==> src/rtl/ram_n_sweep.sv <==
// Parametrised single-port RAM with combinational read and a hardware clear engine
// that zeroes every word, one address per cycle, after reset or on request.
module ram_n_sweep #(
  parameter int unsigned WIDTH  = 16,
  parameter int unsigned ADDR_W = 3
) (
  input  logic              clk,
  input  logic              reset,
  input  logic [WIDTH-1:0]  val,
  input  logic              load,
  input  logic [ADDR_W-1:0] address,
  input  logic              clear,
  output logic [WIDTH-1:0]  out,
  output logic              busy,
  output logic              done,
  output logic              wr_dropped
);

  localparam int unsigned       DEPTH   = 2 ** ADDR_W;
  localparam logic [ADDR_W-1:0] LastPtr = ADDR_W'(DEPTH - 1);

  typedef enum logic [0:0] {
    StIdle  = 1'b0,
    StSweep = 1'b1
  } state_e;

  state_e            state_q, state_d;
  logic [ADDR_W-1:0] ptr_q, ptr_d;
  logic              done_q, done_d;
  logic              drop_q, drop_d;

  logic              mem_we;
  logic [ADDR_W-1:0] mem_addr;
  logic [WIDTH-1:0]  mem_wdata;
  logic [WIDTH-1:0]  mem_q [DEPTH];

  always_comb begin
    state_d   = state_q;
    ptr_d     = ptr_q;
    done_d    = 1'b0;
    drop_d    = 1'b0;
    mem_we    = 1'b0;
    mem_addr  = address;
    mem_wdata = val;
    case (state_q)
      StIdle: begin
        if (clear) begin
          // clear outranks a simultaneous write
          state_d = StSweep;
          ptr_d   = '0;
          drop_d  = load;
        end else if (load) begin
          mem_we = 1'b1;
        end
      end
      StSweep: begin
        mem_we    = 1'b1;
        mem_addr  = ptr_q;
        mem_wdata = '0;
        drop_d    = load;
        if (clear) begin
          ptr_d = '0;
        end else if (ptr_q == LastPtr) begin
          state_d = StIdle;
          ptr_d   = '0;
          done_d  = 1'b1;
        end else begin
          ptr_d = ptr_q + ADDR_W'(1);
        end
      end
      default: begin
        state_d = StSweep;
        ptr_d   = '0;
      end
    endcase
  end

  always_ff @(posedge clk or posedge reset) begin
    if (reset) begin
      state_q <= StSweep;
      ptr_q   <= '0;
      done_q  <= 1'b0;
      drop_q  <= 1'b0;
    end else begin
      state_q <= state_d;
      ptr_q   <= ptr_d;
      done_q  <= done_d;
      drop_q  <= drop_d;
    end
  end

  // Storage has no reset; a write coinciding with reset is suppressed.
  always_ff @(posedge clk) begin
    if (mem_we && !reset) begin
      mem_q[mem_addr] <= mem_wdata;
    end
  end

  assign busy       = (state_q == StSweep);
  assign done       = done_q;
  assign wr_dropped = drop_q;
  assign out        = busy ? '0 : mem_q[address];

endmodule

==> config.mk <==
export PLATFORM = asap7
export DESIGN_NAME = ram_n_sweep
export DESIGN_NICKNAME = d
export VERILOG_FILES = /design/src/rtl/ram_n_sweep.sv
export SDC_FILE = /design/constraint.sdc
export NUM_CORES = 1
export LEC_CHECK = 0
export BUFFER_PORTS_ARGS = -buffer_cell BUFx4_ASAP7_75t_R
export CELL_PAD_IN_SITES_DETAIL_PLACEMENT = 0
export CELL_PAD_IN_SITES_GLOBAL_PLACEMENT = 1
export CORE_MARGIN = 0.75
export CORE_UTILIZATION = 50
export CORNER = BC
export DETAILED_ROUTE_END_ITERATION = 6
export GPL_ROUTABILITY_DRIVEN = 1
export GPL_TIMING_DRIVEN = 0
export PLACE_DENSITY = 0.83
export REMOVE_ABC_BUFFERS = 1
export SLEW_MARGIN = 20
export SYNTH_ARGS = -nofsm -noshare
export SYNTH_HDL_FRONTEND = slang
export SYNTH_SLANG_ARGS = --single-unit
export TNS_END_PERCENT = 10
==> constraint.sdc <==
# times in ps, capacitances in fF
create_clock -name clk -period 260 [get_ports clk]
set_input_delay 13 -clock clk [delete_from_list [all_inputs] [get_ports clk]]
set_output_delay 13 -clock clk [all_outputs]
set_load 0.5 [all_outputs]
==> results_dict.tcl <==
set metrics [dict create \
    slew_headroom_pct 22.7 \
    dp_slack_ps -163 \
    grt_pass1_wl_um 3170 \
    drive_gt1_share_pct 34.7 \
    gr-total-overflow 0 \
    drtIter0Drc 143 \
    cts.sink_count 134 \
    ys_ff_latch 134 \
    start_util_pct 50.5 \
    yosysWarnings 1 \
    fillers 923 \
    finalHoldViolations 0 \
    power_mw 2.74 \
    fin_skew_ps 4.80 \
    final_util_pct 59.1 \
    place_area_um2 95.2 \
    crit_arrival_ps 308 \
    clockRootBuffer "BUFx4" \
    avgSynthCellArea_um2 0.142 \
    dpl.hpwl_um 1160 \
    ant_nets 0 \
    gp_congestion 0.552 \
    worst_slew_pin_slew_ps 247 \
    ff2ff_setup_slack_ps 3 \
    netlist_area_um2 92.3 \
    violations "setup timing" \
    drc_errors 0 \
    final_common_cell "DFFHQNx1" \
    finish.net_count 764 \
    seq_area_um2 39.6 \
    dp_cells 744 \
    core_area_um2 183 \
    holdCritPathClass "in2reg" \
    setup_tns_ps -24.1 \
    leakage_nw 68.6 \
    cp-start-kind "primary input" \
    finalSetupViolations 12 \
    portBuffers 41 \
    vias_per_cell 7.74 \
    final_cell_count_no_fill 853 \
    crit_fanout 117 \
    h-tree-depth 4 \
    ys_seq_area_share_pct 42.9 \
    drtPass1Iterations 4 \
    setup_slack_ps -4.20 \
    layout_common_cells "DFFHQNx1, INVx1, NAND2x1, AOI22x1, BUFx2" \
    clk_pin_slew_ps 12 \
    cts_buffers 17 \
    clock_latency_ps 63 \
    rsz0062_at_grt "yes" \
    fp.dieH_um 15.1 \
    wl_per_cell_um 2.39 \
    diodes 0 \
    vias 6599 \
    dieArea_um2 228 \
    min_period_ps 264 \
    stdcell_area_um2 108 \
    power-per-cell-area_mw_per_mm2 25400 \
    slew_violations 0 \
    crit_required_ps 304 \
    num_rows 50 \
    synth_top_area_share_pct 40.4 \
    ys_top_cells_by_area "DFFHQNx1, AOI22x1, OAI22x1" \
    vdd_ir_drop_max_mv 6.95 \
    area_growth_pct 17.1 \
    yosysUniqueCellTypes 33 \
    maxCapViolCount 0 \
    synth_ff_type "DFFHQNx1" \
    synthCells 649 \
    clockBufferDepth 2 \
    grt_max_degree 118 \
    fin_crit_sh_pct 102 \
    outcome "complete, but fails checks" \
    die_w_um 15.1 \
    drt_wl_total_um 2040 \
    whs_ps 2.08 \
    grt_pass1_vias 6276 \
    cp-end-kind "flip-flop" \
    multiInputGateArea_um2 44.3 \
    postSynth.asyncResetShare_pct 4.48 \
    grt_util_all_layers_pct 11.2 \
    ioPinCount 42 \
    synth_largest_area_cell "DFFHQNx1" \
    cts_tree "built" \
    fmaxAchievable_mhz 3790 \
    crit_type "in2reg" \
]
[final timing paths]
check	start	to	cells past startpoint
worst max-delay path	address[1]	mem_q[2][8]$_DFFE_PP_	6
worst min-delay path	val[11]	mem_q[7][11]$_DFFE_PP_	5
worst max register to register	busy$_DFF_PP1_	mem_q[2][8]$_DFFE_PP_	6
worst min register to register	mem_q[5][15]$_DFFE_PP_	mem_q[5][15]$_DFFE_PP_	1
max in group asynchronous	reset	busy$_DFF_PP1_	5
min in group asynchronous	reset	ptr_q[1]$_DFFE_PP0P_	5
[where the power goes]
group	switching, mW	internal, mW
combinational	0.225	0.273
sequential	0.169	1.12
clock	0.332	0.623
[kinds of logic (layout without fill, tap and decap cells)]
group,count (synthesis),after routing,synth area share [%]
AOI/OAI and AO/OA,272,272,36.3
DFF,134,134,42.9
buffers and inverters,131,230,9.32
and+or+nand+nor,110,110,11.3
other,1,6,0.0474
xor gates and xnor gates,1,1,0.174
[cells in the mapped netlist (2+ instances only)]
master,instances
NAND3x2,3
OR3x1,5
OA211x2,51
AND3x1,3
AO221x1,2
NAND2x1,67
AND5x1,2
BUFx12f,2
AOI22x1,64
OA21x2,18
BUFx2,37
OR4x1,2
DFFHQNx1,128
AO21x1,50
OAI22x1,49
DFFASRHQNx1,6
OR2x2,16
INVx2,3
AO32x1,20
BUFx3,5
AND2x2,6
BUFx6f,10
AOI21x1,2
OAI21x1,15
INVx1,73
NOR2x1,3
[sequential cells by signal (all words and copies together) (netlist names)]
register	flops
busy	1
mem_q	128
done	1
ptr_q	3
wr_dropped	1
[worst max-delay path, cell delays in order]
cell and delay, ps:
BUFx6f 20, AND2x4 46, AO32x2 62, OA211x2 53, BUFx6f 18, OAI22x1 13
[cell type report]
cell class / count / area share, %
tie: 6 / 0.243
sequential: 134 / 36.6
timing repair buffer: 123 / 10.6
clock inverter: 6 / 0.499
multi-input combinational: 383 / 41.0
inverter: 76 / 3.16
clock buffer: 25 / 5.15
tap: 100 / 2.70
[metal layers]
layer / share of wire (%) / GRT usage [%] / routed length (um) / up-vias
M2: 36 / 24.4 / 725 / 3657
M1: - / - / - / 2504
M3: 53 / 24.7 / 1090 / 382
M7: 0 / 0 / 0 / -
M5: 2.3 / 2.91 / 46 / 0
M4: 9.0 / 2.31 / 184 / 56
M6: 0 / 0 / 0 / 0
[timing repair]
action,CTS,global route
hold buffers,59,0
endpoints found under the setup margin,143,48
resized for setup,7,3
hold endpoints to repair,140,0
setup buffers,19,0
pin swaps,5,3
Note: power is estimated with default switching activity, not from simulation.
